This run uses the ASAP7 PDK with modified .lib files. The gates' delay, capacitance and power values were changed, so the results differ from those of the original ASAP7. The other PDK files (.lef, .gds, wire RC) are unchanged.

==> src/rtl/fetch_pkg.sv <==
// Shared types and constants for the RV32I instruction fetch stage.
package fetch_pkg;
  localparam int XLEN = 32;
  localparam int ILEN = 32;
  localparam int unsigned PC_STEP = 4;
  localparam logic [ILEN-1:0] NOP_INSTR = 32'h0000_0013;

  typedef struct packed {
    logic [XLEN-1:0] pc;
    logic [ILEN-1:0] instr;
  } fetch_entry_t;

  function automatic logic [XLEN-1:0] align_pc(input logic [XLEN-1:0] pc);
    return {pc[XLEN-1:2], 2'b00};
  endfunction
endpackage

==> src/rtl/fetch_fifo.sv <==
// Prefetch FIFO of {pc, instr}; flush wins over push, head reads zero when empty.
module fetch_fifo
  import fetch_pkg::*;
#(
  parameter int DEPTH = 2,
  localparam int CW = $clog2(DEPTH + 1) + 1
) (
  input  logic         clk,
  input  logic         rst_n,
  input  logic         push,
  input  fetch_entry_t wdata,
  input  logic         pop,
  input  logic         flush,
  output fetch_entry_t head,
  output logic [CW-1:0] count,
  output logic         empty,
  output logic         full
);
  localparam int PW = (DEPTH > 1) ? $clog2(DEPTH) : 1;

  fetch_entry_t    mem [DEPTH];
  logic [PW-1:0]   rd_ptr, wr_ptr;
  logic            do_push, do_pop;

  // Pointers wrap explicitly so DEPTH need not be a power of two.
  function automatic logic [PW-1:0] inc(input logic [PW-1:0] p);
    return (p == PW'(DEPTH - 1)) ? '0 : p + 1'b1;
  endfunction

  assign do_push = push && !flush;
  assign do_pop  = pop && !flush && !empty;
  assign empty   = (count == '0);
  assign full    = (count == CW'(DEPTH));
  assign head    = empty ? '0 : mem[rd_ptr];

  always_ff @(posedge clk or negedge rst_n) begin
    if (!rst_n) begin
      rd_ptr <= '0;
      wr_ptr <= '0;
      count  <= '0;
    end else if (flush) begin
      rd_ptr <= '0;
      wr_ptr <= '0;
      count  <= '0;
    end else begin
      if (do_push) wr_ptr <= inc(wr_ptr);
      if (do_pop)  rd_ptr <= inc(rd_ptr);
      count <= count + CW'(do_push) - CW'(do_pop);
    end
  end

  always_ff @(posedge clk) begin
    if (do_push) mem[wr_ptr] <= wdata;
  end
endmodule

==> src/rtl/fetch_unit.sv <==
// RV32I fetch stage: credit-limited in-order imem requests, prefetch FIFO,
// redirect flush with stale-response dropping.
module fetch_unit
  import fetch_pkg::*;
#(
  parameter logic [XLEN-1:0] RESET_PC = 32'h0000_0000,
  parameter int              DEPTH    = 2
) (
  input  logic            clk,
  input  logic            rst_n,
  output logic            imem_req_valid,
  input  logic            imem_req_ready,
  output logic [XLEN-1:0] imem_req_addr,
  input  logic            imem_rsp_valid,
  input  logic [ILEN-1:0] imem_rsp_data,
  input  logic            redirect_valid,
  input  logic [XLEN-1:0] redirect_pc,
  output logic            if_valid,
  input  logic            if_ready,
  output logic [ILEN-1:0] if_instr,
  output logic [XLEN-1:0] if_pc
);
  localparam int CW = $clog2(DEPTH + 1) + 1;

  logic [XLEN-1:0] fetch_pc, rsp_pc;
  logic [CW-1:0]   inflight, drop, fifo_count, credit;
  logic            run, req_hs, push, pop, fifo_empty, fifo_full;
  fetch_entry_t    head;

  // Live entries = buffered + in flight minus those already doomed to be dropped.
  assign credit         = fifo_count + inflight - drop;
  assign imem_req_valid = run && !redirect_valid && (credit < CW'(DEPTH));
  assign imem_req_addr  = fetch_pc;
  assign req_hs         = imem_req_valid && imem_req_ready;
  assign push           = imem_rsp_valid && !redirect_valid && (drop == '0);
  assign if_valid       = !fifo_empty && !redirect_valid;
  assign pop            = if_valid && if_ready;
  assign if_pc          = head.pc;
  assign if_instr       = head.instr;

  always_ff @(posedge clk or negedge rst_n) begin
    if (!rst_n) begin
      fetch_pc <= RESET_PC;
      rsp_pc   <= RESET_PC;
      inflight <= '0;
      drop     <= '0;
      run      <= 1'b0;
    end else begin
      run      <= 1'b1;
      inflight <= inflight + CW'(req_hs) - CW'(imem_rsp_valid);
      if (redirect_valid) begin
        fetch_pc <= align_pc(redirect_pc);
        rsp_pc   <= align_pc(redirect_pc);
        drop     <= inflight - CW'(imem_rsp_valid);
      end else begin
        if (req_hs) fetch_pc <= fetch_pc + XLEN'(PC_STEP);
        if (imem_rsp_valid) begin
          if (drop != '0) drop   <= drop - 1'b1;
          else            rsp_pc <= rsp_pc + XLEN'(PC_STEP);
        end
      end
    end
  end

  fetch_fifo #(.DEPTH(DEPTH)) u_fifo (
    .clk   (clk),
    .rst_n (rst_n),
    .push  (push),
    .wdata ('{pc: rsp_pc, instr: imem_rsp_data}),
    .pop   (pop),
    .flush (redirect_valid),
    .head  (head),
    .count (fifo_count),
    .empty (fifo_empty),
    .full  (fifo_full)
  );

  a_no_overflow: assert property (@(posedge clk) disable iff (!rst_n)
    !(push && fifo_full && !pop));
endmodule
==> config.mk <==
export PLATFORM = asap7
export DESIGN_NAME = fetch_unit
export DESIGN_NICKNAME = d
export VERILOG_FILES = /design/src/rtl/fetch_pkg.sv /design/src/rtl/fetch_fifo.sv /design/src/rtl/fetch_unit.sv
export SDC_FILE = /design/constraint.sdc
export NUM_CORES = 1
export LEC_CHECK = 0
export ABC_AREA = 1
export ABC_CLOCK_PERIOD_IN_PS = 720
export BC_NLDM_LIB_FILES = /design/modified/asap7sc7p5t_AO_RVT_FF_nldm_211120.lib /design/modified/asap7sc7p5t_INVBUF_RVT_FF_nldm_220122.lib /design/modified/asap7sc7p5t_OA_RVT_FF_nldm_211120.lib /design/modified/asap7sc7p5t_SIMPLE_RVT_FF_nldm_211120.lib /design/modified/asap7sc7p5t_SEQ_RVT_FF_nldm_220123.lib
export BUFFER_PORTS_ARGS = -buffer_cell BUFx2_ASAP7_75t_R
export CORE_MARGIN = 1.2
export CORE_UTILIZATION = 60
export CORNER = BC
export CTS_BUF_LIST = BUFx8_ASAP7_75t_R BUFx16f_ASAP7_75t_R
export DETAILED_ROUTE_END_ITERATION = 8
export PLACE_DENSITY_LB_ADDON = 0.12
export SLEW_MARGIN = 20
export SYNTH_ARGS = -nofsm -noshare
export SYNTH_HDL_FRONTEND = slang
export SYNTH_SLANG_ARGS = --single-unit
==> constraint.sdc <==
# times in ps, capacitances in fF
create_clock -name clk -period 720 [get_ports clk]
set_input_delay 72 -clock clk [delete_from_list [all_inputs] [get_ports clk]]
set_output_delay 72 -clock clk [all_outputs]
set_load 5 [all_outputs]
==> asap7_excerpts/config.mk <==
# Excerpt of asap7/config.mk
# A value set with ?= is a default, which the design's own settings replace.
export DONT_USE_CELLS          = *x1p*_ASAP7* *xp*_ASAP7*
export DONT_USE_CELLS          += SDF* ICG*
export PLACE_DENSITY ?= 0.60
export MIN_ROUTING_LAYER       ?= M2
export MIN_CLK_ROUTING_LAYER   ?= M4
export MAX_ROUTING_LAYER       ?= M7
==> asap7_excerpts/tech.lef <==
# Excerpt of asap7/lef/asap7_tech_1x_201209.lef
LAYER M1
  TYPE ROUTING ;
  DIRECTION VERTICAL ;
  PITCH 0.036 ;
  WIDTH 0.018 ;
END M1
LAYER M2
  TYPE ROUTING ;
  DIRECTION HORIZONTAL ;
  WIDTH 0.018 ;
  PITCH 0.045 0.036 ;
END M2
LAYER M3
  TYPE ROUTING ;
  DIRECTION VERTICAL ;
  PITCH 0.036 ;
  WIDTH 0.018 ;
END M3
LAYER M4
  TYPE ROUTING ;
  DIRECTION HORIZONTAL ;
  PITCH 0.048 ;
  WIDTH 0.024 ;
END M4
LAYER M5
  TYPE ROUTING ;
  DIRECTION VERTICAL ;
  PITCH 0.048 ;
  WIDTH 0.024 ;
END M5
LAYER M6
  TYPE ROUTING ;
  DIRECTION HORIZONTAL ;
  PITCH 0.064 ;
  WIDTH 0.032 ;
END M6
LAYER M7
  TYPE ROUTING ;
  DIRECTION VERTICAL ;
  PITCH 0.064 ;
  WIDTH 0.032 ;
  TYPE ROUTING ;
  DIRECTION VERTICAL ;
END M7
# Excerpt of asap7/lef/asap7sc7p5t_28_R_1x_220121a.lef
SITE asap7sc7p5t
  CLASS CORE ;
  SIZE 0.054 BY 0.270 ;
END asap7sc7p5t
==> asap7_excerpts/setRC.tcl <==
# Excerpt of asap7/setRC.tcl
# Resistance in kohm and capacitance in fF, per um of wire. Final timing uses extracted values instead.
set_layer_rc -layer M2 -resistance 4.62311E-02 -capacitance 1.84542E-01
set_layer_rc -layer M3 -resistance 3.63251E-02 -capacitance 1.53955E-01
set_layer_rc -layer M4 -resistance 2.03083E-02 -capacitance 1.89434E-01
set_layer_rc -layer M5 -resistance 1.93005E-02 -capacitance 1.71593E-01
set_layer_rc -layer M6 -resistance 1.18619E-02 -capacitance 1.76146E-01
set_layer_rc -layer M7 -resistance 1.25311E-02 -capacitance 1.47030E-01
set_wire_rc -signal -resistance 3.23151E-02 -capacitance 1.73323E-01
set_wire_rc -clock -resistance 5.13971E-02 -capacitance 1.44549E-01
==> asap7_excerpts/modified/cells.lib <==
/* modified .lib (not the original values) */
/* An excerpt, not the whole library; the values are the modified ones that the flow read. Cells:
   for some kinds of gate, the type with the most total area after synthesis (run 1). Some cells of
   the worst setup path after layout (run 1) are included. Delay tables are given for some arcs of
   that path, cut to the rows and columns near its slews and loads. Further tables are examples,
   with their first few index points only. Units and nominal conditions, the same in each file, are
   given once. Other cells, attributes and tables are omitted. */
/* /design/modified/asap7sc7p5t_AO_RVT_FF_nldm_211120.lib (modified) */
library (asap7sc7p5t_AO_RVT_FF_nldm_211120) {
  delay_model : table_lookup;
  capacitive_load_unit (1,ff);
  leakage_power_unit : "1pW";
  time_unit : "1ps";
  voltage_unit : "1V";
  nom_voltage : 0.77;
  lu_table_template (delay_template_7x7_x1) {
    variable_1 : input_net_transition;
    variable_2 : total_output_net_capacitance;
  }
  cell (AO21x1_ASAP7_75t_R) {
    area : 0.08748;
    leakage_power () {
      value : 37.7269;
    }
    pin (Y) {
      direction : output;
      function : "(A1 * A2) + (B)";
      timing () {
        related_pin : "A1";
        timing_sense : positive_unate;
        timing_type : combinational;
        cell_rise (delay_template_7x7_x1) {
          index_1 ("5, 10");
          index_2 ("0.72, 1.44");
          values ( \
            "8.24469, 9.76565", \
            "8.83174, 10.3552" \
          );
        }
      }
    }
    pin (A1) {
      direction : input;
      capacitance : 0.452606;
    }
    pin (A2) {
      direction : input;
      capacitance : 0.462946;
    }
    pin (B) {
      direction : input;
      capacitance : 0.463158;
    }
  }
}
/* /design/modified/asap7sc7p5t_INVBUF_RVT_FF_nldm_220122.lib (modified) */
library (asap7sc7p5t_INVBUF_RVT_FF_nldm_211120) {
  lu_table_template (delay_template_7x7_x1) {
    variable_1 : input_net_transition;
    variable_2 : total_output_net_capacitance;
  }
  cell (BUFx2_ASAP7_75t_R) {
    area : 0.0729;
    leakage_power () {
      value : 49.5778;
    }
    pin (Y) {
      direction : output;
      function : "A";
      timing () {
        related_pin : "A";
        timing_sense : positive_unate;
        timing_type : combinational;
        cell_fall (delay_template_7x7_x1) {
          index_1 ("5, 10");
          index_2 ("1.44, 2.88, 5.76, 11.52");
          values ( \
            "12.0556, 14.045, 17.4789, 23.7267", \
            "13.5297, 15.5206, 18.9282, 25.1741" \
          );
        }
      }
    }
    pin (A) {
      direction : input;
      capacitance : 0.513567;
    }
  }
  cell (BUFx3_ASAP7_75t_R) {
    area : 0.08748;
    pin (Y) {
      direction : output;
      function : "A";
      timing () {
        related_pin : "A";
        timing_sense : positive_unate;
        timing_type : combinational;
        cell_rise (delay_template_7x7_x1) {
          index_1 ("80, 160, 320");
          index_2 ("23.04, 46.08");
          values ( \
            "40.0941, 58.4728", \
            "45.589, 64.0452", \
            "52.5288, 70.8195" \
          );
        }
      }
    }
    pin (A) {
      direction : input;
      capacitance : 0.617227;
    }
  }
  cell (INVx1_ASAP7_75t_R) {
    area : 0.04374;
    leakage_power () {
      value : 22.179;
    }
    pin (Y) {
      direction : output;
      function : "!A";
      timing () {
        related_pin : "A";
        timing_sense : negative_unate;
        timing_type : combinational;
        cell_rise (delay_template_7x7_x1) {
          index_1 ("40, 80");
          index_2 ("23.04, 46.08");
          values ( \
            "57.0317, 102.007", \
            "67.4711, 112.415" \
          );
        }
      }
    }
    pin (A) {
      direction : input;
      capacitance : 0.464927;
    }
  }
}
/* /design/modified/asap7sc7p5t_OA_RVT_FF_nldm_211120.lib (modified) */
library (asap7sc7p5t_OA_RVT_FF_nldm_211120) {
  lu_table_template (delay_template_7x7_x1) {
    variable_1 : input_net_transition;
    variable_2 : total_output_net_capacitance;
  }
  cell (OA21x2_ASAP7_75t_R) {
    area : 0.10206;
    leakage_power () {
      value : 75.7715;
    }
    pin (Y) {
      direction : output;
      function : "(A1 * B) + (A2 * B)";
      timing () {
        related_pin : "A2";
        timing_sense : positive_unate;
        timing_type : combinational;
        cell_fall (delay_template_7x7_x1) {
          index_1 ("10, 20");
          index_2 ("1.44, 2.88");
          values ( \
            "13.8988, 15.7486", \
            "16.1787, 18.0375" \
          );
        }
      }
    }
    pin (A1) {
      direction : input;
      capacitance : 0.439033;
    }
    pin (A2) {
      direction : input;
      capacitance : 0.460428;
    }
    pin (B) {
      direction : input;
      capacitance : 0.451788;
    }
  }
}
/* /design/modified/asap7sc7p5t_SIMPLE_RVT_FF_nldm_211120.lib (modified) */
library (asap7sc7p5t_SIMPLE_RVT_FF_nldm_250407) {
  lu_table_template (delay_template_7x7) {
    variable_1 : input_net_transition;
    variable_2 : total_output_net_capacitance;
  }
  power_lut_template (power_template_7x7) {
    variable_1 : input_transition_time;
    variable_2 : total_output_net_capacitance;
  }
  cell (AND3x1_ASAP7_75t_R) {
    area : 0.08748;
    cell_leakage_power : 32.886;
    leakage_power () {
      value : 32.886;
    }
    pin (Y) {
      direction : output;
      function : "(A * B * C)";
      timing () {
        related_pin : "A";
        timing_sense : positive_unate;
        timing_type : combinational;
        cell_rise (delay_template_7x7) {
          index_1 ("5, 10");
          index_2 ("0.72, 1.44");
          values ( \
            "13.9499, 16.2171", \
            "15.062, 17.3167" \
          );
        }
      }
    }
    pin (A) {
      direction : input;
      capacitance : 0.509591;
    }
    pin (B) {
      direction : input;
      capacitance : 0.477709;
    }
    pin (C) {
      direction : input;
      capacitance : 0.503425;
    }
  }
  cell (FAx1_ASAP7_75t_R) {
    area : 0.20412;
    cell_leakage_power : 90.1666;
    leakage_power () {
      value : 90.1666;
    }
    pin (CON) {
      direction : output;
      function : "(!A * !B) + (!A * !CI) + (!B * !CI)";
      timing () {
        related_pin : "A";
        timing_sense : negative_unate;
        timing_type : combinational;
        cell_rise (delay_template_7x7) {
          index_1 ("5, 10, 20");
          index_2 ("0.72, 1.44");
          values ( \
            "15.1698, 19.2521", \
            "16.6324, 20.7284", \
            "19.308, 23.4038" \
          );
        }
      }
    }
    pin (SN) {
      direction : output;
      function : "(A * B * !CI) + (A * !B * CI) + (!A * B * CI) + (!A * !B * !CI)";
    }
    pin (A) {
      direction : input;
      capacitance : 1.98198;
    }
    pin (B) {
      direction : input;
      capacitance : 2.17472;
    }
    pin (CI) {
      direction : input;
      capacitance : 1.60175;
    }
  }
  cell (NAND2x1_ASAP7_75t_R) {
    area : 0.08748;
    cell_leakage_power : 32.8603;
    leakage_power () {
      value : 32.8603;
    }
    pin (Y) {
      direction : output;
      function : "(!A) + (!B)";
      timing () {
        related_pin : "A";
        timing_sense : negative_unate;
        timing_type : combinational;
        cell_rise (delay_template_7x7) {
          index_1 ("5, 10, 20");
          index_2 ("0.72, 1.44, 2.88");
          values ( \
            "5.42846, 6.83004, 9.55451", \
            "6.57579, 7.98574, 10.7288", \
            "8.60601, 10.2836, 13.1348" \
          );
        }
      }
      internal_power () {
        related_pin : "B";
        rise_power (power_template_7x7) {
          index_1 ("5, 10");
          index_2 ("0.72, 1.44");
          values ( \
            "0.303021, 0.3313", \
            "0.276373, 0.300908" \
          );
        }
      }
    }
    pin (A) {
      direction : input;
      capacitance : 1.01424;
    }
    pin (B) {
      direction : input;
      capacitance : 1.01572;
    }
  }
  cell (NOR2x1_ASAP7_75t_R) {
    area : 0.08748;
    cell_leakage_power : 22.019;
    leakage_power () {
      value : 22.019;
    }
    pin (Y) {
      direction : output;
      function : "(!A * !B)";
      timing () {
        related_pin : "B";
        timing_sense : negative_unate;
        timing_type : combinational;
        cell_fall (delay_template_7x7) {
          index_1 ("80, 160");
          index_2 ("0.72, 1.44");
          values ( \
            "10.2, 13.4214", \
            "13.1402, 17.3873" \
          );
        }
      }
      internal_power () {
        related_pin : "B";
        rise_power (power_template_7x7) {
          index_1 ("5, 10, 20");
          index_2 ("0.72, 1.44, 2.88");
          values ( \
            "0.611916, 0.626057, 0.637431", \
            "0.596193, 0.607921, 0.623376", \
            "0.593415, 0.599365, 0.609222" \
          );
        }
      }
    }
    pin (A) {
      direction : input;
      capacitance : 0.904235;
    }
    pin (B) {
      direction : input;
      capacitance : 0.916478;
    }
  }
  cell (OR4x1_ASAP7_75t_R) {
    area : 0.10206;
    cell_leakage_power : 46.4373;
    leakage_power () {
      value : 46.4373;
    }
    pin (Y) {
      direction : output;
      function : "(A) + (B) + (C) + (D)";
      timing () {
        related_pin : "A";
        timing_sense : positive_unate;
        timing_type : combinational;
        cell_rise (delay_template_7x7) {
          index_1 ("5, 10, 20");
          index_2 ("0.72, 1.44, 2.88");
          values ( \
            "5.94077, 7.16738, 9.46779", \
            "6.7896, 8.01769, 10.3248", \
            "7.95969, 9.21226, 11.539" \
          );
        }
      }
    }
    pin (A) {
      direction : input;
      capacitance : 0.610945;
    }
    pin (B) {
      direction : input;
      capacitance : 0.57069;
    }
    pin (C) {
      direction : input;
      capacitance : 0.569471;
    }
    pin (D) {
      direction : input;
      capacitance : 0.586312;
    }
  }
  cell (TIEHIx1_ASAP7_75t_R) {
    area : 0.04374;
    cell_leakage_power : 0.345938;
    leakage_power () {
      value : 0.345938;
    }
    pin (H) {
      direction : output;
      function : "1";
    }
  }
  cell (XOR2x2_ASAP7_75t_R) {
    area : 0.16038;
    cell_leakage_power : 69.3968;
    leakage_power () {
      value : 69.3968;
    }
    pin (Y) {
      direction : output;
      function : "(A * !B) + (!A * B)";
      timing () {
        related_pin : "A";
        timing_sense : non_unate;
        timing_type : combinational;
        cell_rise (delay_template_7x7) {
          index_1 ("5, 10");
          index_2 ("1.44, 2.88, 5.76");
          values ( \
            "15.4908, 17.2245, 20.1757", \
            "16.4748, 18.2112, 21.1619" \
          );
        }
      }
    }
    pin (A) {
      direction : input;
      capacitance : 0.697078;
    }
    pin (B) {
      direction : input;
      capacitance : 0.757218;
    }
  }
}
/* /design/modified/asap7sc7p5t_SEQ_RVT_FF_nldm_220123.lib (modified) */
library (asap7sc7p5t_SEQ_RVT_FF_nldm_220123) {
  lu_table_template (delay_template_7x7) {
    variable_1 : input_net_transition;
    variable_2 : total_output_net_capacitance;
  }
  power_lut_template (passive_power_template_7x1) {
    variable_1 : input_transition_time;
  }
  cell (DFFASRHQNx1_ASAP7_75t_R) {
    area : 0.37908;
    pin (QN) {
      direction : output;
      function : "IQN";
      timing () {
        related_pin : "CLK";
        timing_sense : non_unate;
        timing_type : rising_edge;
        cell_fall (delay_template_7x7) {
          index_1 ("10, 20, 40");
          index_2 ("11.52, 23.04, 46.08");
          values ( \
            "47.7491, 65.7599, 100.584", \
            "49.5706, 67.5779, 102.38", \
            "52.2713, 70.3008, 105.136" \
          );
        }
      }
    }
    pin (CLK) {
      direction : input;
      capacitance : 0.508184;
    }
    pin (D) {
      direction : input;
      capacitance : 0.629663;
    }
    pin (RESETN) {
      direction : input;
      capacitance : 0.810938;
    }
    pin (SETN) {
      direction : input;
      capacitance : 1.1761;
    }
    ff (IQN,IQNN) {
      clear : "!SETN";
      clocked_on : "CLK";
      next_state : "!D";
      preset : "!RESETN";
    }
  }
  cell (DFFHQNx1_ASAP7_75t_R) {
    area : 0.2916;
    leakage_power () {
      value : 128.093;
    }
    pin (QN) {
      direction : output;
      function : "IQN";
    }
    pin (CLK) {
      direction : input;
      capacitance : 0.52723;
      internal_power () {
        when : "(!D * !QN)";
        fall_power (passive_power_template_7x1) {
          index_1 ("5, 10");
          values ( \
            "1.00002, 0.991943" \
          );
        }
      }
    }
    pin (D) {
      direction : input;
      capacitance : 0.627563;
    }
    ff (IQN,IQNN) {
      clocked_on : "CLK";
      next_state : "!D";
    }
  }
}
(results with the modified .lib)
# ---- Use of the excerpt's cells after synthesis (run 1)
# lib_cell n total_area_um2
set synth_cell_usage {}
lappend synth_cell_usage {DFFHQNx1 124 36.158}
lappend synth_cell_usage {DFFASRHQNx1 72 27.294}
lappend synth_cell_usage {NOR2x1 252 22.045}
lappend synth_cell_usage {NAND2x1 153 13.384}
lappend synth_cell_usage {OA21x2 131 13.370}
lappend synth_cell_usage {AO21x1 111 9.710}
lappend synth_cell_usage {INVx1 122 5.336}
lappend synth_cell_usage {XOR2x2 24 3.849}
lappend synth_cell_usage {BUFx2 47 3.426}
lappend synth_cell_usage {OR4x1 12 1.225}
lappend synth_cell_usage {BUFx3 13 1.137}
lappend synth_cell_usage {AND3x1 10 0.875}
lappend synth_cell_usage {FAx1 3 0.612}
lappend synth_cell_usage {TIEHIx1 1 0.044}
lappend synth_cell_usage {{types not in the excerpt (26)} 193 24.451}
lappend synth_cell_usage {{all cells} 1268 162.917}

# ---- Cell delays on the worst setup path of the routed design (run 1)
# Extracted parasitics: loads include the wires, and delays are computed at the effective capacitance, not at the whole load.
dict set report layout_path_start {
  path_kind {register to output}
  launch_clk_at_ps 51.2
}
# lib_cell pins edge_in_out input_wire_delay_ps input_slew_ps load_fF arc_delay_ps t_out_ps
set layout_arcs {}
lappend layout_arcs {DFFASRHQNx1 {CLK -> QN} {rise -> fall} 0.0 11.1 16.06 53.2 104.4}
lappend layout_arcs {INVx1 {A -> Y} {fall -> rise} 3.9 63.2 28.70 70.2 178.5}
lappend layout_arcs {BUFx3 {A -> Y} {rise -> rise} 1.7 140.9 39.09 51.7 231.9}
lappend layout_arcs {NOR2x1 {B -> Y} {rise -> fall} 11.8 88.1 0.55 9.7 253.5}
lappend layout_arcs {OA21x2 {A2 -> Y} {fall -> fall} 0.0 12.3 0.70 13.5 267.0}
lappend layout_arcs {BUFx2 {A -> Y} {fall -> fall} 0.0 7.3 5.70 17.3 284.3}
dict set report layout_capture {
  arrival_time_ps 285.7
  t_required_ps 648.0
  path_slack_ps 362.3
}

(results with the modified .lib)
==> results of run 1 <==
-- synthesized netlist by cell type (3+ instances only) --
| library cell | instances | area [sq um] |
|---|---|---|
| XOR2x2_ASAP7_75t_R | 24 | 3.85 |
| DFFASRHQNx1_ASAP7_75t_R | 72 | 27.3 |
| BUFx4f_ASAP7_75t_R | 3 | 0.350 |
| NOR2x2_ASAP7_75t_R | 4 | 0.583 |
| AO21x2_ASAP7_75t_R | 4 | 0.408 |
| BUFx3_ASAP7_75t_R | 13 | 1.14 |
| DFFHQNx1_ASAP7_75t_R | 124 | 36.2 |
| AOI21x1_ASAP7_75t_R | 52 | 6.07 |
| BUFx2_ASAP7_75t_R | 47 | 3.43 |
| NAND2x2_ASAP7_75t_R | 3 | 0.437 |
| OR2x2_ASAP7_75t_R | 3 | 0.262 |
| XNOR2x2_ASAP7_75t_R | 3 | 0.481 |
| NOR3x1_ASAP7_75t_R | 9 | 1.44 |
| AOI22x1_ASAP7_75t_R | 5 | 0.729 |
| OA211x2_ASAP7_75t_R | 6 | 0.700 |
| INVx1_ASAP7_75t_R | 122 | 5.34 |
| AND2x2_ASAP7_75t_R | 7 | 0.612 |
| NOR2x1_ASAP7_75t_R | 252 | 22.0 |
| NAND3x1_ASAP7_75t_R | 8 | 1.28 |
| NAND2x1_ASAP7_75t_R | 153 | 13.4 |
| OA21x2_ASAP7_75t_R | 131 | 13.4 |
| BUFx12f_ASAP7_75t_R | 6 | 1.57 |
| OAI21x1_ASAP7_75t_R | 57 | 6.65 |
| OR4x1_ASAP7_75t_R | 12 | 1.22 |
| AO221x1_ASAP7_75t_R | 3 | 0.437 |
| AO21x1_ASAP7_75t_R | 111 | 9.71 |
| OR3x1_ASAP7_75t_R | 4 | 0.350 |
| FAx1_ASAP7_75t_R | 3 | 0.612 |
| BUFx6f_ASAP7_75t_R | 3 | 0.437 |
| AND3x1_ASAP7_75t_R | 10 | 0.875 |
-- final cells by class --
class	instances	area (sq um)
Tie cell	77	3.37
Inverter	125	5.54
Clock inverter	14	3.91
Fill cell	1472	80.6
Clock buffer	17	5.31
Multi-Input combinational cell	873	86.9
Timing Repair Buffer	169	13.4
Sequential cell	196	63.5
Tap cell	120	3.50
-- metrics by stage --
| stage | cell area (sq um) | cells |
|---|---|---|
| 3_3_place_gp | 175 | 1556 |
| 3_5_place_dp | 176 | 1560 |
| 6_report | 185 | 1591 |
| 4_1_cts | 185 | 1591 |
| 5_1_grt | 185 | 1591 |
| 2_1_floorplan | 166 | 1343 |
-- cell usage in the layout, fill, tap and decap left out, types with 12 or more instances in the layout --
cell type and n:
AOI21x1_ASAP7_75t_R 52, OR4x1_ASAP7_75t_R 12, DFFHQNx1_ASAP7_75t_R 124, XOR2x2_ASAP7_75t_R 24, AO21x1_ASAP7_75t_R 111, OAI21x1_ASAP7_75t_R 57, INVx1_ASAP7_75t_R 122, DFFASRHQNx1_ASAP7_75t_R 72
BUFx2_ASAP7_75t_R 161, OA21x2_ASAP7_75t_R 131, NAND2x1_ASAP7_75t_R 153, TIEHIx1_ASAP7_75t_R 73, BUFx16f_ASAP7_75t_R 20, NOR2x1_ASAP7_75t_R 252
-- power by group through the flow --
stage	combinational (mW)	sequential (mW)	clock [mW]
2_1_floorplan	0.985	1.03	0
3_3_place_gp	1.16	1.05	0
3_5_place_dp	1.17	1.05	0
4_1_cts	1.17	1.03	0.507
5_1_grt	1.22	1.04	0.520
6_report	1.17	1.03	0.505
-- path summary, 6_finish.rpt --
check	end	slack, ps	cells after the start
min in group asynchronous	rsp_pc[28]	37	1
worst max register to register	imem_req_addr[31]	415	11
worst max-delay path	if_pc[21]	362	5
worst min-delay path	u_fifo.mem[0][45]	25	1
worst min register to register	u_fifo.mem[0][45]	25	1
max in group asynchronous	rsp_pc[8]	602	2
-- worst register-to-register path, delay by kind of cell, from the launching register on --
kind / cells / stage delay [ps]
adder cells (fa/ha/maj): 2 / 106
AND/OR/NAND/NOR: 4 / 101
buffers and inverters: 3 / 32
AO/OA/AOI/OAI: 2 / 22
flip-flops: 1 / 31
-- flip-flops by register name, indices dropped and copies added, names as in the netlist --
register and flops:
rsp_pc 30, drop 3, u_fifo.count 3, inflight 3
run 1, u_fifo.wr_ptr 1, imem_req_addr 30, u_fifo.mem 124
u_fifo.rd_ptr 1
-- cells by family (layout without fill, tap and decap cells) --
logic type               after synthesis  count (layout)  synth area share, %
AO/OA/AOI/OAI                        374             374                 23.8
XOR/XNOR                              30              30                 2.98
adder cells (fa/ha/maj)                3               3                0.376
buffers and inverters                197             325                 7.65
flip-flops                           196             196                 38.9
other                                  2              77               0.0537
AND/OR/NAND/NOR                      466             466                 26.1
-- per-layer routing --
| metal | GRT usage, % | routed length [um] | vias to the layer above |
|---|---|---|---|
| M7 | 0 | 0 | - |
| M6 | 0 | 0 | 0 |
| M5 | 2.11 | 70 | 0 |
| M4 | 2.70 | 319 | 83 |
| M3 | 20.2 | 1450 | 647 |
| M2 | 26.5 | 1260 | 5909 |
| M1 | - | - | 4363 |
==> results.txt, run 1 <==
After clock tree synthesis, the clock-pin slew on the worst setup and hold paths is 11 ps. The final weighted congestion in routability-driven placement came out at 0.556. The total number of clock tree sinks is 196. In this run the worst hold path is classified as flop to flop.

Between clock sinks in the finished design, the worst skew comes to 5.52 ps. The first-pass GRT wire length came out at 5040 um. The total negative setup slack is 0 ps. Of all nets on the critical path, the largest fanout is 34. The combined area of all synthesized cells is 163 sq um. On the final layout, the worst hold slack is 24.8 ps.

The number of clock buffers inserted by TritonCTS came out at 17. The number of unique standard cell types used by synthesis came out at 40. The share of total power dissipated in combinational logic is 43.1%. The run finished with clean final reports. Among all flip-flop cells after synthesis, the most frequent one is DFFHQNx1_ASAP7_75t_R. Cells fill 69.7% of the core in the end. The arrival time at the worst endpoint came out at 286 ps. Dividing the synthesized area by the synthesized cell count gives 0.128 sq um. In the global route stage, overall resource usage came out at 10.5%. STA classifies the critical path endpoint as a primary output. The tree is rooted in a BUFx8_ASAP7_75t_R.

In this run the power density over the cells is 14,600 mW/mm^2. The maximum ir drop on the vdd rail came out at 6.80 mV. The number of placed I/O pins is 168. The minimum clock period came out at 358 ps. The number of DRC violations after detailed-routing iteration 0 came out at 245.

The post-route clock period utilization is 49.7%. Summed over all layers, the routed wires come to 3100 um. The switching share of power came out at 31.4%. The sequential element share of the synthesized area is 38.9%.

Setup violations remaining at the end of the flow were counted as 0. The worst max-slew margin expressed relative to the limit came out at 35.7%. In this run the standard cell core region covers 266 sq um. The library cell contributing the largest single delay on the critical path is INVx1_ASAP7_75t_R. The startpoint identified for the worst register-to-register timing path is inflight[1]. The quantity of I/O buffers inserted on ports came out at 161. Setup repair after global routing left no endpoint under its margin. The final global-route overflow total is 0. The routed via count divided by cell count is 6.92. The effective utilization at floorplan is 61.3%. The die is 18.9 um tall. STA classifies the critical path startpoint as a flop. The leakage power summed over all cells came out at 64.6 nW. The area added between synthesis and finish came out at 13.8%. The path type of the worst setup path is flop to primary output. The pre-CTS setup slack is 413 ps. Dividing the detail-routed wire length by the instance count gives 1.95 um. For the worst setup path, the data required time is 648 ps. After floorplanning, the core was divided into 60 placement rows. The startpoint identified for the worst hold timing path is rsp_pc[13]. The die footprint came out at 356 sq um. The fraction of layout cells with a size suffix above 1 is 26.4%. The number of buffers inserted by hold repair at cts came out at 0. The count of nets after finishing is 1,532. Together, buffers and inverters on the worst path number 3.

The critical path starts at u_fifo.rd_ptr. The internal power is 1.86 mW. Once the clock tree was built, the setup fixing pass inserted 0 buffers. In this run the horizontal extent of the chip is 18.9 um.

After detailed routing, the number of remaining DRC violations is 0. Derived from the worst setup path, the maximum achievable clock frequency is 2800 MHz. The clock tree from TritonCTS is built. The transition time of the tightest slew-check pin came out at 206 ps.

The clock share of power is 18.7%. The number of hold violations in the final report came out at 0. In this run the number of H-tree levels came out at 4.

The worst-case clock buffer depth came out at 2. The count of nets left with antenna violations once routing finished came out at 0. The sum of internal, switching and leakage power is 2.70 mW. Per report_power, the sequential group accounts for 38.2% of the total. For this block, the via count after detailed routing is 11,000. For this run, the number of Yosys warnings is 1. The via count of the first global-routing pass is 10,300.

On the worst path, the slowest cell contributes a delay of 70 ps. The clock latency at the later pin of the worst-skew pair is 53 ps. The antenna diode instance count came out at 0. The post-detailed-placement half-perimeter wirelength is 2190 um. The max-slew violation count came out at 0.

The critical path goes through INVx1 -> BUFx3 -> NOR2x1 -> OA21x2 -> BUFx2. The switching power is 0.849 mW. The largest delay contributor family on the critical path is buffers and inverters. The minimum setup slack in the final design came out at 362 ps. The largest net degree at the start of global routing is 63. The async set-or-reset flop fraction in the synthesized netlist is 36.7%. The flop and latch count out of synthesis is 196.

Synthesis handed over a netlist of 1,268 instances. The post-cts repair resize count came out at 0. The first detailed-routing pass took 4 iterations.

Max-cap violations in this run came to 0.
(Power assumes the default switching activity.)
==> inputs of run 2 (changes only) <==
--- a/config.mk
+++ b/config.mk
@@ -5,12 +5,12 @@
 export SDC_FILE = /design/constraint.sdc
 export NUM_CORES = 1
 export LEC_CHECK = 0
-export ABC_AREA = 1
-export ABC_CLOCK_PERIOD_IN_PS = 720
+export ABC_AREA = 0
+export ABC_CLOCK_PERIOD_IN_PS = 295
 export BC_NLDM_LIB_FILES = /design/modified/asap7sc7p5t_AO_RVT_FF_nldm_211120.lib /design/modified/asap7sc7p5t_INVBUF_RVT_FF_nldm_220122.lib /design/modified/asap7sc7p5t_OA_RVT_FF_nldm_211120.lib /design/modified/asap7sc7p5t_SIMPLE_RVT_FF_nldm_211120.lib /design/modified/asap7sc7p5t_SEQ_RVT_FF_nldm_220123.lib
 export BUFFER_PORTS_ARGS = -buffer_cell BUFx2_ASAP7_75t_R
 export CORE_MARGIN = 1.2
-export CORE_UTILIZATION = 60
+export CORE_UTILIZATION = 53
 export CORNER = BC
 export CTS_BUF_LIST = BUFx8_ASAP7_75t_R BUFx16f_ASAP7_75t_R
 export DETAILED_ROUTE_END_ITERATION = 8
==> constraint.sdc (replaced) <==
# times in ps, capacitances in fF
create_clock -name clk -period 295 [get_ports clk]
set_input_delay 29.5 -clock clk [delete_from_list [all_inputs] [get_ports clk]]
set_output_delay 29.5 -clock clk [all_outputs]
set_load 5 [all_outputs]
(results with the modified .lib)
==> run 2 against run 1 <==
Clock skew is essentially flat. Register-to-register slack lost 380 ps. Flip-flop and latch count is the same. Largest power group is now registers. Area after synthesis shrank 7.2%. Die area grew 4.4%. Global-route usage shrank 0.48 points. Via count shrank 0.29%. Setup slack lost 340 ps. Highest routed layer unchanged.
==> results.txt, run 2 <==
The run finished with clean final reports. The top cell types in the final layout, fill and taps aside, are 263 x BUFx2_ASAP7_75t_R, 143 x AO21x1_ASAP7_75t_R, 124 x DFFHQNx1_ASAP7_75t_R, 121 x INVx1_ASAP7_75t_R, 107 x NAND2x1_ASAP7_75t_R. The clock tree from TritonCTS is built. The total number of clock tree sinks was 196 (unchanged). The area added between synthesis and finish is 15.8%. The placed cell count is 1,391 (-11%). The pre-CTS setup slack is 38.3 ps (-374 ps). The arrival time at the worst endpoint is 242 ps (-43 ps).

The post-detailed-placement half-perimeter wirelength is 2060 um (-5.7%). The total setup violations reported at the end of the flow was 0 (unchanged). The die footprint came to 372 sq um (+4.4%). The final weighted congestion in routability-driven placement is 0.560 (+0.77%).

The worst setup path is launched from a flop. The number of stages on the worst hold path came out at 3 (+2). By area the synthesized netlist is led by DFFHQNx1_ASAP7_75t_R 24%, DFFASRHQNx1_ASAP7_75t_R 18%, AO21x1_ASAP7_75t_R 8.3%. The post-route cell area came to 175 sq um (-5.5%). The leakage power summed over all cells came out at 63.9 nW (-1.1%).

The total wire length came out at 3100 um (about the same). The fraction of layout cells with a size suffix above 1 came out at 34.7% (+8.3 points). The routed via count divided by cell count is 7.19 (+4.0%). The first-pass GRT wire length came to 4880 um (-3.2%). The global-route total usage across every layer is 10.0% (-0.48 points). The flip-flop count of the largest register after layout came out at 124 (unchanged). The main combinational cell family by area after synthesis is compound AO/OA/AOI/OAI gates. The number of hold violations in the final report is 0 (unchanged). The remaining number of nets flagged by the antenna check after routing is 0 (unchanged).

The most area-hungry cell type in the Yosys netlist is DFFHQNx1_ASAP7_75t_R. The number of setup buffers added after CTS is 0 (unchanged). The required time reported for the critical path endpoint is 266 ps (-383 ps). The total power density per cell area came to 34,100 mW/mm^2 (+130%). The worst-path maximum fanout is 4 (-88%).

The maximum ir drop on the vdd rail is 11.3 mV (+67%). The count of nets after finishing was 1,461 (-4.6%). The antenna diode instance count came out at 0 (unchanged).

The standard cell core area came out at 282 sq um (+6.1%). The number of placement rows is 62 (+3.3%). Setup repair after global routing left no endpoint under its margin. The path type of the worst setup path is flop to primary output.

The number of detailed-route iterations in the first pass is 4 (unchanged). The number of cells in the finished layout apart from fillers came out at 1,525 (-4.1%). The sequential element share of the synthesized area came out at 42.0% (+3.0 points). The async set-or-reset flop fraction in the synthesized netlist is 36.7% (unchanged). The most frequent cell after synthesis is BUFx2_ASAP7_75t_R. The effective utilization at floorplan is 53.6% (-7.6 points). Ranked by flip-flop count, first place goes to u_fifo.mem. In this run the worst hold path is classified as input pin to flop.

The number of placed I/O pins came out at 168 (unchanged). The via count of the first global-routing pass came out at 9,813 (-4.5%). The synthesis warning total came out at 1 (unchanged). The post-route clock period utilization came out at 92.2%. The post-cts repair resize count is 0 (unchanged).

The H-tree depth came out at 4 (unchanged). The root buffer cell chosen for the clock tree is BUFx8_ASAP7_75t_R. The transition time of the tightest slew-check pin came out at 174 ps (-31.5 ps).

The area share of xor/xnor cells in the synthesized design was 2.97% (-0.011 points). The flop and latch count out of synthesis came out at 196 (unchanged). The minimum clock period came out at 272 ps. The die boundary width came to 19.3 um (+2.2%). The average cell area after synthesis is 0.128 sq um (-0.15%).

The clock latency at the later pin of the worst-skew pair is 52 ps (about the same). The sum of internal, switching and leakage power is 5.97 mW (+120%). The detail-routed net length per standard cell came out at 2.03 um (+4.2%). The number of clock buffers inserted by TritonCTS is 17 (unchanged). The number of buffers inserted by hold repair at cts is 99 (+99). The worst-case clock buffer depth was 2 (unchanged). The depth of the worst register-to-register path came out at 9 (-2). The simple-gate area share of the yosys netlist came out at 20.1% (-6.0 points).

The final global-route overflow total is 0 (unchanged). The share of the synthesized area in compound gates (AO/OA/AOI/OAI) is 23.0% (-0.82 points). The max-slew violation count is 0 (unchanged). The combined area of all synthesized cells came out at 151 sq um (-7.2%). Counting instances in the post-synthesis netlist gives the leading cell types as 156 x BUFx2_ASAP7_75t_R, 143 x AO21x1_ASAP7_75t_R, 124 x DFFHQNx1_ASAP7_75t_R. The maximum clock frequency came out at 3680 MHz.

The minimum setup slack in the final design came out at 23.0 ps (-339 ps). Leaving out fill and tap cells, the most frequent cell in the layout is BUFx2_ASAP7_75t_R. The count of max-cap constraint violations was 0 (unchanged). The predominant post-synthesis flop cell is DFFHQNx1_ASAP7_75t_R. The number of DRC violations after detailed-routing iteration 0 is 297 (+21%). The adder-cell share of the synthesized area is 0.405% (+0.029 points). The worst max-slew margin expressed relative to the limit is 45.5% (+9.8 points).

The quantity of I/O buffers inserted on ports is 161 (unchanged). The largest net degree at the start of global routing is 75 (+19%). The vertical extent of the die came out at 19.3 um (+2.2%). The instance count of the mapped netlist is 1,179 (-7.0%). The overall via count from detail_route came out at 11,000 (-0.29%). The worst clock skew on the final layout is 5.52 ps (+0.00206 ps).

The count of unresolved DRC violations after routing is 0 (unchanged). The number of unique standard cell types used by synthesis came out at 38 (-5.0%). The worst setup path is captured at a primary output. The clock-pin slew on the worst setup and hold paths is 10 ps (about the same). The placement-stage cell area came out at 159 sq um (-9.6%). The total negative setup slack is 0 ps (unchanged).

The fraction of synthesized cell area taken by the top area cell type is 23.9% (+1.7 points).
==> run 2: power by group <==
group | internal (mW) | switching [mW] | total (mW)
registers | 2.14 | 0.267 | 2.41
logic | 1.35 | 1.05 | 2.40
clock network | 0.745 | 0.423 | 1.17
total | 4.23 | 1.74 | 5.97
==> run 2: cells by family after synthesis <==
logic type | Yosys count
buffers and inverters | 282
other | 2
and+or+nand+nor | 333
DFF | 196
adders and majority gates | 3
AOI/OAI and AO/OA | 335
xor gates and xnor gates | 28
==> run 2: area by class of cell <==
cell class / instances / area, sq um
fillers: 1568 / 107
multi-input cells: 699 / 70.4
flip-flops and latches: 196 / 63.5
repair buffers: 277 / 20.7
clock buffers: 20 / 6.12
inverters: 120 / 5.25
well taps: 124 / 3.62
tie cells: 77 / 3.37
clock inverters: 12 / 2.32
==> run 2: layer usage <==
layer	vias up	routed length (um)	GRT usage, %
M2	5974	1240	24.4
M3	655	1450	19.3
M4	78	349	3.47
M1	4263	-	-
M5	0	65	1.95
M7	-	0	0
M6	0	0	0
==> run 2: final timing paths <==
kind,start,to,slack (ps)
setup / recovery,u_fifo.count[1],imem_req_valid,23
hold / removal,imem_rsp_data[5],u_fifo.mem[0][5],2
setup reg to reg,u_fifo.count[1],imem_req_addr[14],35
hold reg to reg,u_fifo.mem[0][57],u_fifo.mem[0][57],22
max in group asynchronous,rst_n,inflight[2],205
min in group asynchronous,rst_n,imem_req_addr[7],10
==> run 2: worst max-delay path, cell delays in order, from the launching register on <==
cell                     delay, ps
DFFASRHQNx1_ASAP7_75t_R         35
INVx1_ASAP7_75t_R               10
FAx1_ASAP7_75t_R                30
INVx1_ASAP7_75t_R               11
FAx1_ASAP7_75t_R                49
AND3x1_ASAP7_75t_R              24
AND2x2_ASAP7_75t_R              15
BUFx2_ASAP7_75t_R               17
==> run 2: metrics by stage <==
| stage | hold slack, ps | utilization [%] |
|---|---|---|
| 2_1_floorplan | 18.5 | - |
| 3_3_place_gp | 22.1 | 56.5 |
| 3_5_place_dp | 22.2 | 56.5 |
| 4_1_cts | 0.0822 | 62.0 |
| 5_1_grt | 0.248 | 62.1 |
| 6_report | 1.50 | 62.1 |
